$ cat config.mk
export PLATFORM = ihp-sg13g2
export DESIGN_NAME = vending_ctrl_flat
export DESIGN_NICKNAME = d
export VERILOG_FILES = /design/src/rtl/vending_ctrl_pkg.sv /design/src/rtl/vending_ctrl_if.sv /design/src/rtl/vending_ctrl_credit_acc.sv /design/src/rtl/vending_ctrl.sv /design/src/flat_wrapper.sv
export SDC_FILE = /design/constraint.sdc
export NUM_CORES = 1
export LEC_CHECK = 0
export BUFFER_PORTS_ARGS = -buffer_cell sg13g2_buf_1
export CORE_ASPECT_RATIO = 1.25
export CORE_MARGIN = 22
export CORE_UTILIZATION = 35
export DETAILED_ROUTE_END_ITERATION = 10
export HOLD_SLACK_MARGIN = 0.08
export PLACE_DENSITY = 0.5
export RECOVER_POWER = 25
export SLEW_MARGIN = 15
export SYNTH_ARGS = -nofsm -noshare
export SYNTH_HDL_FRONTEND = slang
export SYNTH_SLANG_ARGS = --single-unit
$ cat constraint.sdc
create_clock -name clk -period 1.9 [get_ports clk]
set_clock_uncertainty 0.1 [all_clocks]
set_input_delay 0.095 -clock clk [delete_from_list [all_inputs] [get_ports clk]]
set_output_delay 0.095 -clock clk [all_outputs]
set_load 0.02 [all_outputs]
$ cat src/rtl/vending_ctrl_pkg.sv
// Shared types and defaults for the multi-product vending controller.
// Holds the state encoding, coin codes and the default price/coin tables.
package vending_ctrl_pkg;

   typedef enum logic [1:0] {
      ST_IDLE   = 2'd0,
      ST_CREDIT = 2'd1,
      ST_VEND   = 2'd2,
      ST_CHANGE = 2'd3
   } vend_state_e;

   localparam logic [1:0] COIN_10  = 2'd0;
   localparam logic [1:0] COIN_20  = 2'd1;
   localparam logic [1:0] COIN_50  = 2'd2;
   localparam logic [1:0] COIN_100 = 2'd3;

   localparam int DEF_CREDIT_W   = 8;
   localparam int DEF_NPROD      = 4;
   localparam int DEF_MAX_CREDIT = 200;

   // Product i / coin code i occupy bits [i*8 +: 8]; entry 0 is the rightmost.
   localparam logic [DEF_NPROD*DEF_CREDIT_W-1:0] DEF_PRICE_VEC    = {8'd100, 8'd60, 8'd30, 8'd40};
   localparam logic [4*DEF_CREDIT_W-1:0]         DEF_COIN_VAL_VEC = {8'd100, 8'd50, 8'd20, 8'd10};

endpackage

$ cat src/rtl/vending_ctrl_if.sv
// Coin acceptor / selector / dispenser bundle for vending_ctrl.
// master = the machine front-end and dispensers, slave = the controller.
interface vending_ctrl_if #(
   parameter int CREDIT_W = 8,
   parameter int NPROD    = 4
);
   localparam int SEL_W = $clog2(NPROD);

   logic                coin_valid;
   logic [1:0]          coin;
   logic                sel_valid;
   logic [SEL_W-1:0]    sel;
   logic                cancel;
   logic                ack;

   logic                pdt_valid;
   logic [SEL_W-1:0]    pdt_id;
   logic                chg_valid;
   logic [CREDIT_W-1:0] chg_amt;
   logic [CREDIT_W-1:0] credit;
   logic                coin_reject;
   logic                sel_reject;

   modport master (
      output coin_valid, coin, sel_valid, sel, cancel, ack,
      input  pdt_valid, pdt_id, chg_valid, chg_amt, credit, coin_reject, sel_reject
   );

   modport slave (
      input  coin_valid, coin, sel_valid, sel, cancel, ack,
      output pdt_valid, pdt_id, chg_valid, chg_amt, credit, coin_reject, sel_reject
   );

endinterface

$ cat src/rtl/vending_ctrl_credit_acc.sv
// Credit accumulator: coin value lookup, overflow check against MAX_CREDIT,
// and price compare/subtract for the selected product.
module vend_credit_acc
   import vending_ctrl_pkg::*;
#(
   parameter int                          CREDIT_W     = DEF_CREDIT_W,
   parameter int                          NPROD        = DEF_NPROD,
   parameter logic [NPROD*CREDIT_W-1:0]   PRICE_VEC    = DEF_PRICE_VEC,
   parameter logic [4*CREDIT_W-1:0]       COIN_VAL_VEC = DEF_COIN_VAL_VEC,
   parameter int                          MAX_CREDIT   = DEF_MAX_CREDIT,
   localparam int                         SEL_W        = $clog2(NPROD)
) (
   input  logic                clk,
   input  logic                reset,
   input  logic [1:0]          coin_i,
   input  logic [SEL_W-1:0]    sel_i,
   input  logic                add_i,
   input  logic                clr_i,
   output logic [CREDIT_W-1:0] credit_o,
   output logic                coin_ok_o,
   output logic                price_ok_o,
   output logic [CREDIT_W-1:0] diff_o
);

   localparam logic [CREDIT_W:0] MAX_EXT = (CREDIT_W+1)'(MAX_CREDIT);

   logic [CREDIT_W-1:0] credit_q, credit_d;
   logic [CREDIT_W-1:0] coin_val;
   logic [CREDIT_W-1:0] price;
   logic [CREDIT_W:0]   sum;
   logic                sel_in_range;

   always_comb begin
      coin_val = '0;
      for (int i = 0; i < 4; i++) begin
         if (coin_i == 2'(i)) coin_val = COIN_VAL_VEC[i*CREDIT_W +: CREDIT_W];
      end
   end

   // An out-of-range index matches no entry, so it can never satisfy the price check.
   always_comb begin
      price        = '0;
      sel_in_range = 1'b0;
      for (int i = 0; i < NPROD; i++) begin
         if (sel_i == SEL_W'(i)) begin
            price        = PRICE_VEC[i*CREDIT_W +: CREDIT_W];
            sel_in_range = 1'b1;
         end
      end
   end

   assign sum        = {1'b0, credit_q} + {1'b0, coin_val};
   assign coin_ok_o  = (sum <= MAX_EXT);
   assign price_ok_o = sel_in_range && (credit_q >= price);
   assign diff_o     = credit_q - price;
   assign credit_o   = credit_q;

   always_comb begin
      credit_d = credit_q;
      if (clr_i)      credit_d = '0;
      else if (add_i) credit_d = sum[CREDIT_W-1:0];
   end

   always_ff @(posedge clk) begin
      if (!reset) credit_q <= '0;
      else        credit_q <= credit_d;
   end

endmodule

$ cat src/rtl/vending_ctrl.sv
// Multi-product vending controller: sequencing FSM, dispenser handshakes
// and reject pulses around the vend_credit_acc credit datapath.
//
//   state     | meaning
//   ----------+--------------------------------------------
//   ST_IDLE   | no credit; coins accepted, selections refused
//   ST_CREDIT | credit > 0; coins, selection and cancel accepted
//   ST_VEND   | pdt_valid held until ack
//   ST_CHANGE | chg_valid/chg_amt held until ack
module vending_ctrl
   import vending_ctrl_pkg::*;
#(
   parameter int                          CREDIT_W     = DEF_CREDIT_W,
   parameter int                          NPROD        = DEF_NPROD,
   parameter logic [NPROD*CREDIT_W-1:0]   PRICE_VEC    = DEF_PRICE_VEC,
   parameter logic [4*CREDIT_W-1:0]       COIN_VAL_VEC = DEF_COIN_VAL_VEC,
   parameter int                          MAX_CREDIT   = DEF_MAX_CREDIT,
   localparam int                         SEL_W        = $clog2(NPROD)
) (
   input  logic           clk,
   input  logic           reset,
   vending_ctrl_if.slave  bus
);

   vend_state_e         state_q, state_d;
   logic [CREDIT_W-1:0] rem_q, rem_d;
   logic                pdt_valid_q, pdt_valid_d;
   logic [SEL_W-1:0]    pdt_id_q, pdt_id_d;
   logic                chg_valid_q, chg_valid_d;
   logic [CREDIT_W-1:0] chg_amt_q, chg_amt_d;
   logic                coin_rej_q, coin_rej_d;
   logic                sel_rej_q, sel_rej_d;

   logic                acc_add, acc_clr;
   logic                coin_ok, price_ok;
   logic [CREDIT_W-1:0] credit, diff;

   vend_credit_acc #(
      .CREDIT_W     (CREDIT_W),
      .NPROD        (NPROD),
      .PRICE_VEC    (PRICE_VEC),
      .COIN_VAL_VEC (COIN_VAL_VEC),
      .MAX_CREDIT   (MAX_CREDIT)
   ) u_acc (
      .clk        (clk),
      .reset      (reset),
      .coin_i     (bus.coin),
      .sel_i      (bus.sel),
      .add_i      (acc_add),
      .clr_i      (acc_clr),
      .credit_o   (credit),
      .coin_ok_o  (coin_ok),
      .price_ok_o (price_ok),
      .diff_o     (diff)
   );

   always_comb begin
      state_d     = state_q;
      rem_d       = rem_q;
      pdt_valid_d = pdt_valid_q;
      pdt_id_d    = pdt_id_q;
      chg_valid_d = chg_valid_q;
      chg_amt_d   = chg_amt_q;
      coin_rej_d  = 1'b0;
      sel_rej_d   = 1'b0;
      acc_add     = 1'b0;
      acc_clr     = 1'b0;

      case (state_q)
         ST_IDLE: begin
            sel_rej_d = bus.sel_valid;
            if (bus.coin_valid) begin
               if (coin_ok) begin
                  acc_add = 1'b1;
                  state_d = ST_CREDIT;
               end else begin
                  coin_rej_d = 1'b1;
               end
            end
         end

         ST_CREDIT: begin
            // cancel > sel_valid > coin_valid; a coin that loses is handed back
            if (bus.cancel) begin
               rem_d       = credit;
               chg_valid_d = 1'b1;
               chg_amt_d   = credit;
               acc_clr     = 1'b1;
               coin_rej_d  = bus.coin_valid;
               state_d     = ST_CHANGE;
            end else if (bus.sel_valid) begin
               coin_rej_d = bus.coin_valid;
               if (price_ok) begin
                  rem_d       = diff;
                  pdt_valid_d = 1'b1;
                  pdt_id_d    = bus.sel;
                  acc_clr     = 1'b1;
                  state_d     = ST_VEND;
               end else begin
                  sel_rej_d = 1'b1;
               end
            end else if (bus.coin_valid) begin
               if (coin_ok) acc_add    = 1'b1;
               else         coin_rej_d = 1'b1;
            end
         end

         ST_VEND: begin
            coin_rej_d = bus.coin_valid;
            sel_rej_d  = bus.sel_valid;
            if (bus.ack) begin
               pdt_valid_d = 1'b0;
               if (rem_q != '0) begin
                  chg_valid_d = 1'b1;
                  chg_amt_d   = rem_q;
                  state_d     = ST_CHANGE;
               end else begin
                  state_d = ST_IDLE;
               end
            end
         end

         ST_CHANGE: begin
            coin_rej_d = bus.coin_valid;
            sel_rej_d  = bus.sel_valid;
            if (bus.ack) begin
               chg_valid_d = 1'b0;
               chg_amt_d   = '0;
               rem_d       = '0;
               state_d     = ST_IDLE;
            end
         end

         default: begin
            state_d     = ST_IDLE;
            rem_d       = '0;
            pdt_valid_d = 1'b0;
            pdt_id_d    = '0;
            chg_valid_d = 1'b0;
            chg_amt_d   = '0;
            acc_clr     = 1'b1;
         end
      endcase
   end

   always_ff @(posedge clk) begin
      if (!reset) begin
         state_q     <= ST_IDLE;
         rem_q       <= '0;
         pdt_valid_q <= 1'b0;
         pdt_id_q    <= '0;
         chg_valid_q <= 1'b0;
         chg_amt_q   <= '0;
         coin_rej_q  <= 1'b0;
         sel_rej_q   <= 1'b0;
      end else begin
         state_q     <= state_d;
         rem_q       <= rem_d;
         pdt_valid_q <= pdt_valid_d;
         pdt_id_q    <= pdt_id_d;
         chg_valid_q <= chg_valid_d;
         chg_amt_q   <= chg_amt_d;
         coin_rej_q  <= coin_rej_d;
         sel_rej_q   <= sel_rej_d;
      end
   end

   assign bus.pdt_valid   = pdt_valid_q;
   assign bus.pdt_id      = pdt_id_q;
   assign bus.chg_valid   = chg_valid_q;
   assign bus.chg_amt     = chg_amt_q;
   assign bus.credit      = credit;
   assign bus.coin_reject = coin_rej_q;
   assign bus.sel_reject  = sel_rej_q;

endmodule

$ cat src/flat_wrapper.sv
// flat-port wrapper written by rule: the top's interface ports become plain ports
module vending_ctrl_flat import vending_ctrl_pkg::*;
#(
   parameter int                          CREDIT_W     = DEF_CREDIT_W,
   parameter int                          NPROD        = DEF_NPROD,
   parameter logic [NPROD*CREDIT_W-1:0]   PRICE_VEC    = DEF_PRICE_VEC,
   parameter logic [4*CREDIT_W-1:0]       COIN_VAL_VEC = DEF_COIN_VAL_VEC,
   parameter int                          MAX_CREDIT   = DEF_MAX_CREDIT,
   localparam int                         SEL_W        = $clog2(NPROD)
)
  (clk, reset, bus_coin_valid, bus_coin, bus_sel_valid, bus_sel, bus_cancel, bus_ack, bus_pdt_valid, bus_pdt_id, bus_chg_valid, bus_chg_amt, bus_credit, bus_coin_reject, bus_sel_reject);
  vending_ctrl_if #(.CREDIT_W(CREDIT_W), .NPROD(NPROD)) bus_i ();
  input  logic clk;
  input  logic reset;
  input wire logic [$bits(bus_i.coin_valid)-1:0] bus_coin_valid;
  input wire logic [$bits(bus_i.coin)-1:0] bus_coin;
  input wire logic [$bits(bus_i.sel_valid)-1:0] bus_sel_valid;
  input wire logic [$bits(bus_i.sel)-1:0] bus_sel;
  input wire logic [$bits(bus_i.cancel)-1:0] bus_cancel;
  input wire logic [$bits(bus_i.ack)-1:0] bus_ack;
  output wire logic [$bits(bus_i.pdt_valid)-1:0] bus_pdt_valid;
  output wire logic [$bits(bus_i.pdt_id)-1:0] bus_pdt_id;
  output wire logic [$bits(bus_i.chg_valid)-1:0] bus_chg_valid;
  output wire logic [$bits(bus_i.chg_amt)-1:0] bus_chg_amt;
  output wire logic [$bits(bus_i.credit)-1:0] bus_credit;
  output wire logic [$bits(bus_i.coin_reject)-1:0] bus_coin_reject;
  output wire logic [$bits(bus_i.sel_reject)-1:0] bus_sel_reject;
  assign bus_i.coin_valid = bus_coin_valid;
  assign bus_i.coin = bus_coin;
  assign bus_i.sel_valid = bus_sel_valid;
  assign bus_i.sel = bus_sel;
  assign bus_i.cancel = bus_cancel;
  assign bus_i.ack = bus_ack;
  assign bus_pdt_valid = bus_i.pdt_valid;
  assign bus_pdt_id = bus_i.pdt_id;
  assign bus_chg_valid = bus_i.chg_valid;
  assign bus_chg_amt = bus_i.chg_amt;
  assign bus_credit = bus_i.credit;
  assign bus_coin_reject = bus_i.coin_reject;
  assign bus_sel_reject = bus_i.sel_reject;
  vending_ctrl #(.CREDIT_W(CREDIT_W), .NPROD(NPROD), .PRICE_VEC(PRICE_VEC), .COIN_VAL_VEC(COIN_VAL_VEC), .MAX_CREDIT(MAX_CREDIT)) u_core (.clk(clk), .reset(reset), .bus(bus_i));
endmodule
* Yosys cells after proc, flatten, opt, wreduce, memory -nomap -nowiden *
Index checks and enable logic that the tools add are counted.

operators by class
  add/sub/neg operators = 2
  bitwise operators = 2
  $lt $le $gt $ge = 2
  reduce and logical (&&, ||, !) cells = 16
  multiplexer cells = 57
  equal/unequal tests = 20

operator list
  cell                count
  $mux 8              13
  $mux 1              26
  $pmux 8 s3          1
  $mux 2              8
  $pmux 8 s2          1
  $eq 2x2->1 const B  6
  $ne 2x2->1 const B  6
  $reduce_and 5->1    2
  $add 8x8->9         1
  $le 9x8->1 const B  1
  $ge 8x8->1          1
  $pmux 2 s4          1
  $reduce_and 4->1    2
  $reduce_bool 8->1   1
  $sub 8x8->8         1
  $eq 2x1->1 const B  3
  $logic_not 2->1     3
  $mux 6              1
  $ne 2x1->1 const B  3
  $pmux 1 s2          3
  $pmux 1 s3          2
  $reduce_and 6->1    1
  $mux 4              1
  $reduce_bool 2->1   2
  other kinds (7)     9

word-level totals
  bits of input ports = 10
  register bits after elaboration = 32
  logic and storage cells = 108

* Depth between registers and ports, before layout *
Gate-level depths: netlist of the first run.

  depth after elaboration = 12
  depth in mapped cells = 10
  gate-level depth less buffers = 8

* Cells and area by module *
From an unflattened synthesis of the first run, not the netlist that was laid out.

second synthesis, totals
  cell total of the unflattened synthesis = 312
  area, all modules = 4492.3 sq um

by module, submodules not included
  module           area an instance (sq um)  cells each  times used  seq. area each (sq um)
  vending_ctrl     2663.5                    167         1           1175.7
  vend_credit_acc  1828.8                    145         1           342.9

* Worst setup path before layout of the first run *
OpenSTA, ideal clock, no wires.

  path kind = reg-to-reg
  start = register u_core.u_acc.credit_q[3], in the netlist u_core.u_acc.credit_o[3]
  end = register u_core.u_acc.credit_q[4], in the netlist u_core.u_acc.credit_o[4]
  cell stages (with the launch flop) = 11
  data required time = 1678 ps
  arrival time = 1582 ps
  buffers on the path = 2
  slack = 96 ps
  cells stage by stage = dfrbpq_1 buf_16 or3_1 and3_1 a221oi_1 buf_4 or4_2 nand4_1 a21o_1 a221oi_1 mux2_1

on the way
  word-level cells in the longest chain between the ends = 7

ends and longest elaborated chain
  what                                             line                                                          RTL
  start: declaration                               vending_ctrl_credit_acc.sv:27                                 logic [CREDIT_W-1:0] credit_q, credit_d;
  start signal: assignment                         vending_ctrl_credit_acc.sv:66                                 else credit_q <= credit_d;
  $add 8x8->9 or $ge 8x8->1 (tied branches)        vending_ctrl_credit_acc.sv:52, vending_ctrl_credit_acc.sv:54
  $le 9x8->1 or $logic_and 1x1->1 (tied branches)  vending_ctrl_credit_acc.sv:53, vending_ctrl_credit_acc.sv:54
  $mux 1 (on tied branches)                        vending_ctrl.sv:73, vending_ctrl.sv:103, vending_ctrl.sv:93
  $mux 1 (on tied branches)                        vending_ctrl.sv:102, vending_ctrl.sv:91
  $mux 1 (on tied branches)                        vending_ctrl.sv:91, vending_ctrl.sv:84
  $mux 1 (on tied branches)                        vending_ctrl.sv:84, vending_ctrl.sv:69
  $pmux 1 s2 or $reduce_or 2->1 (tied branches)    --

Parallel ways exist; a longest one is shown, timed or not.
A chain may end at the register's enable or synchronous reset.

* Worst setup path in the final report of the first run *
Same ends and word-level chain as after synthesis.

==> qor.yml, run 1 <==
dp_slack_ps: 48.3
slew_violations: 0
initial_core_util: 0.362
worstPathArrival_ps: 1770
synth_area_per_cell_sq_um: 13.9
hold_viol: 0
critPathLaunchType: "register"
irDropWorstVdd_mv: 3.21
rows: 32
dp_hpwl_microns: 7900
worst_slew_pin_slew_ps: 324
p_leak_nw: 446
worstHoldStart: "u_core.bus.chg_amt[3]"
yosys.area_share.simple: 0.259
critPathCaptureType: "register"
via_count: 2441
synth.area.mux_share: 0.0500
ant_nets: 0
layout_commonest_cell: "buf_1"
cts-buffers-inserted: 9
synth_cell_type_count: 36
port_buffers: 29
drtIter0Drc: 180
dr.pass1.iters: 4
worstRegToRegCells: 10
grt_max_degree: 9
grt_pass1_wl_microns: 14900
antenna_found_initial: 0
post-route-util: 0.418
drt-wirelength-per-cell_microns: 23.5
crit-reg2reg-launch: "u_core.u_acc.credit_o[3]"
setup_viol: 0
die_h_microns: 169
drv_cap: 0
avgViaCountPerCell: 5.87
clk_latency_ps: 220
final_cells: 416
worstSetupPathType: "reg2reg"
cp_max_fo: 5
placed_cells: 393
post-route-min-period_ps: 1770
worstHoldPathCells: 2
die_w_microns: 144
yosysSeqAreaShare: 0.327
grt_use_total: 0.0560
drc: 0
routabilityCongestion: 0.466
dr_wl_metal3_microns: 3700
fin_tns_setup_ps: 0
metal2_length_microns: 5650
nets: 425
ys_ff_latch: 29
die-area_sq_um: 24200
core_area_sq_um: 12000
rrSetupSlack_ps: 130
antenna_cells: 0
wl_metal4_microns: 423
worst_slack_ps: 134
ys_warn_count: 1
ios: 32
taps: 0
layout_common_cells: "buf_1 (74), nor2_1 (35), a21oi_1 (32)"
grt_pass1_vias: 2335
root_buffer: "buf_4"
wirelength_microns: 9780
n_fill_cell: 821
slew_headroom: 0.871
htree_levels: 3
r2r_end: "u_core.u_acc.credit_o[4]"
synth_comb_area_leader: "simple AND/OR/NAND/NOR gates"
cts_buffer_depth: 2
synth_compound_area_frac: 0.221
syn_to_final_growth_pct: 15.4
synth_xor_area_frac: 0.0234
outcome: "complete, no violations"
drv_fanout: 0
max_freq_ghz: 0.566
min_path_type: "reg2reg"
syn_inst: 313
crit_required_ps: 1910
cts_tree: "built"
gr-total-overflow: 0
powerDensity_nw_per_um2: 403
path_clk_slew_ps: 40
period_share: 0.929
syn_area_sq_um: 4350
drive_gt1_frac: 0.0649
cts.sinks: 29
rsz0062_at_grt: "no"
whs_endpoint: "u_core.bus.chg_amt[3]"
[power breakdown]
part           switching [W]  internal [W]
clock network       0.000154      0.000177
registers          0.0000442      0.000928
logic               0.000420      0.000298
[Yosys cell counts]
| cell type | instances | area share |
|---|---|---|
| a21o_1 | 8 | 0.023 |
| or3_1 | 3 | 0.0088 |
| buf_4 | 2 | 0.0067 |
| a22oi_1 | 9 | 0.022 |
| mux2_1 | 12 | 0.050 |
| nor2_2 | 1 | 0.0025 |
| a21oi_2 | 2 | 0.0067 |
| and2_1 | 11 | 0.023 |
| nand3b_1 | 4 | 0.012 |
| o21ai_1 | 28 | 0.058 |
| buf_16 | 2 | 0.021 |
| xor2_1 | 2 | 0.0067 |
| nor3_1 | 8 | 0.017 |
| a221oi_1 | 13 | 0.043 |
| inv_1 | 17 | 0.021 |
| buf_2 | 3 | 0.0063 |
| buf_8 | 8 | 0.043 |
| inv_2 | 1 | 0.0017 |
| nand4_1 | 2 | 0.0050 |
| a21oi_1 | 32 | 0.067 |
| buf_1 | 10 | 0.017 |
| or4_1 | 1 | 0.0033 |
| nor2b_1 | 9 | 0.019 |
| xnor2_1 | 5 | 0.017 |
| dfrbpq_1 | 29 | 0.33 |
| or2_1 | 3 | 0.0063 |
| tielo | 1 | 0.0017 |
| tiehi | 1 | 0.0017 |
| nor2_1 | 35 | 0.058 |
| nor4_1 | 1 | 0.0025 |
| and4_2 | 2 | 0.0075 |
| nand2b_1 | 9 | 0.019 |
| nand2_1 | 23 | 0.038 |
| or4_2 | 1 | 0.0038 |
| and3_1 | 3 | 0.0088 |
| nand3_1 | 12 | 0.025 |
[metal layers]
metal | GRT usage | share of wire | vias up
Metal1 | - | - | 1290
Metal2 | 0.155 | 0.58 | 1086
Metal3 | 0.0763 | 0.38 | 65
Metal4 | 0.00114 | 0.043 | 0
Metal5 | 0 | 0 | -
[worst max-delay path by stage]
| stage | startpoint | end | slack, ps | depth (start not counted) |
|---|---|---|---|---|
| CTS | u_core.u_acc.credit_o[3] | u_core.u_acc.credit_o[4] | 30 | 10 |
| floorplan | u_core.u_acc.credit_o[3] | u_core.u_acc.credit_o[4] | 100 | 10 |
| finish | u_core.u_acc.credit_o[3] | u_core.u_acc.credit_o[4] | 130 | 10 |
| global placement | u_core.u_acc.credit_o[3] | u_core.u_acc.credit_o[4] | 60 | 10 |
| detailed placement | u_core.u_acc.credit_o[3] | u_core.u_acc.credit_o[4] | 50 | 10 |
| global route | u_core.u_acc.credit_o[3] | u_core.u_acc.credit_o[2] | 0.6 | 11 |
[registers in the layout, summed over array words and instances, names as in the netlist]
register	flops
u_core.bus.pdt_id	2
u_core.bus.pdt_valid	1
u_core.bus.coin_reject	1
u_core.u_acc.credit_o	7
u_core.state_q	2
u_core.bus.chg_valid	1
u_core.bus.sel_reject	1
u_core.bus.chg_amt	7
u_core.rem_q	7
[per-stage QoR]
stage / cell area (sq um) / hold WS, ps / total power [W]
2_1_floorplan: 4560 / 76.7 / 0.00153
3_3_place_gp: 4740 / 190 / 0.00168
3_5_place_dp: 4740 / 196 / 0.00168
4_1_cts: 4950 / 191 / 0.00202
5_1_grt: 5020 / 224 / 0.00215
6_report: 5020 / 203 / 0.00202
[worst max-delay path, cell delays in order, from the launching register on]
cell and delay, ps:
dfrbpq_2 200, or3_1 170, and3_1 90, a221oi_1 100, buf_2 140, buf_2 100
a221oi_1 100, and3_1 120, a21o_1 140, a221oi_1 200, mux2_1 190
[logic make-up (layout without fill, tap and decap cells)]
| group | after synthesis | in the layout |
|---|---|---|
| flip-flops | 29 | 29 |
| buffers and inverters | 43 | 117 |
| XOR/XNOR | 7 | 7 |
| multiplexers | 12 | 12 |
| AO/OA/AOI/OAI | 92 | 92 |
| AND/OR/NAND/NOR | 128 | 128 |
| other | 2 | 31 |
[area by class of cell]
type | count | area, sq um | share of cell area
timing repair buffer | 87 | 719 | 0.143
multi-input combinational | 239 | 2410 | 0.479
sequential | 29 | 1420 | 0.284
tie | 31 | 225 | 0.0448
clock buffer | 9 | 131 | 0.0260
clock inverter | 3 | 16.3 | 0.00325
inverter | 18 | 99.8 | 0.0199
[repair_timing]
action                                 4_1_cts  5_1_grt
hold buffers                                 4        0
setup endpoints to repair                    0       10
endpoints found under the hold margin        7        0
setup buffers                                0        7
resized for setup                            0        5
Note: power is estimated with default switching activity, not from simulation.
==> inputs of run 2 (changes only) <==
CAP_MARGIN = 30   (was unset)
CORE_ASPECT_RATIO = 0.7   (was 1.25)
==> qor.yml, run 2 (same netlist as run 1, synthesis figures left out) <==
critPathLaunch: "u_core.u_acc.credit_o[3]"
layout_common_cells: "buf_1 (70), nor2_1 (35), a21oi_1 (31)"
antenna_cells: 0
p_leak_nw: 449
cts_tree: "built"
layout_commonest_cell: "buf_1"
critPathLaunchType: "register"
htree_levels: 3
power_w: 0.00202
min_path_type: "in2reg"
drt-wirelength-per-cell_microns: 23.9
rows: 24
dp_hpwl_microns: 8060
grt_pass1_wl_microns: 15500
port_buffers: 29
max_freq_ghz: 0.553
gr-total-overflow: 0
wirelength_microns: 9850
crit_required_ps: 1870
drv_cap: 0
setup_viol: 0
cts-buffers-inserted: 9
drv_fanout: 0
die_h_microns: 137
worstHoldStart: "bus_sel[1]"
critPathCaptureType: "register"
irDropWorstVdd_mv: 2.50
clk_latency_ps: 220
final_cells: 413
drtIter0Drc: 111
die-area_sq_um: 24300
fin_area_sq_um: 4980
worst_slack_ps: 93.1
root_buffer: "buf_4"
nets: 422
grt_pass1_vias: 2529
powerDensity_nw_per_um2: 405
placed_cells: 392
drive_gt1_frac: 0.0726
hold_viol: 0
grt_use_total: 0.0556
initial_core_util: 0.361
worstSetupPathType: "reg2reg"
ios: 32
fin_tns_setup_ps: 0
outcome: "complete, no violations"
worstPathArrival_ps: 1770
via_count: 2381
path_clk_slew_ps: 40
period_share: 0.951
slew_headroom: 0.886
cp_max_fo: 6
cts.sinks: 29
core_area_sq_um: 12100
die_w_microns: 177
slew_violations: 0
cts_buffer_depth: 2
grt_max_degree: 9
post-route-min-period_ps: 1810
dp_slack_ps: 40.8
ant_nets: 0
routabilityCongestion: 0.481
antenna_found_initial: 0
place_area_sq_um: 4710
drc: 0
avgViaCountPerCell: 5.77
taps: 0
worst_slew_pin_slew_ps: 286
syn_to_final_growth_pct: 14.5
dr.pass1.iters: 4
crit-reg2reg-launch: "u_core.u_acc.credit_o[3]"
[run 2: cell types whose count changed in the layout (fill, tap and decap cells not counted)]
cell     change
a21oi_1      -1
a21oi_2      +1
and2_1       -1
and2_2       +1
buf_1        -4
buf_2        +3
buf_8        -2
[run 2: final timing paths]
| path | depth (start not counted) | end | slack (ps) |
|---|---|---|---|
| worst max-delay path | 10 | u_core.state_q[0] | 90 |
| worst min-delay path | 3 | u_core.bus.pdt_id[1] | 100 |
| worst max register to register | 10 | u_core.state_q[0] | 90 |
| worst min register to register | 2 | u_core.bus.chg_amt[5] | 200 |
[run 2: worst max-delay path: stages (launching register included)]
cell and delay [ps]:
dfrbpq_2 200, or3_1 160, and3_1 90, a221oi_1 150
buf_2 170, or4_1 110, nand4_1 120, buf_1 120
a22oi_1 140, o21ai_1 130, a221oi_1 160
[run 2: cell type report]
cell class	count	area, sq um
clock buffer	9	131
multi-input combinational	239	2410
inverter	18	99.8
clock inverter	3	16.3
sequential	29	1420
tie	31	225
fill	822	7080
timing repair buffer	84	670
[run 2: metrics by stage]
stage | utilization | hold slack [ps]
3_5_place_dp | 0.390 | 196
6_report | 0.413 | 102
4_1_cts | 0.408 | 84.3
2_1_floorplan | - | 76.7
3_3_place_gp | 0.390 | 196
5_1_grt | 0.413 | 84.9
[run 2: where the power goes]
part / internal [W] / total, W / switching, W
registers: 0.000928 / 0.000977 / 0.0000492
logic: 0.000279 / 0.000701 / 0.000422
clock network: 0.000178 / 0.000339 / 0.000161
total: 0.00138 / 0.00202 / 0.000632
[run 2: metal layers]
layer | vias up | routed length (microns) | global-route usage
Metal1 | 1279 | - | -
Metal2 | 1056 | 4300 | 0.114
Metal3 | 44 | 5320 | 0.108
Metal4 | 2 | 225 | 0
Metal5 | - | 7 | 0
[run 2: timing repair]
item	in CTS	in global routing
endpoints found under the hold margin	4	0
setup endpoints to repair	0	18
setup buffers	0	5
gates resized for setup	0	6
hold buffers	4	0
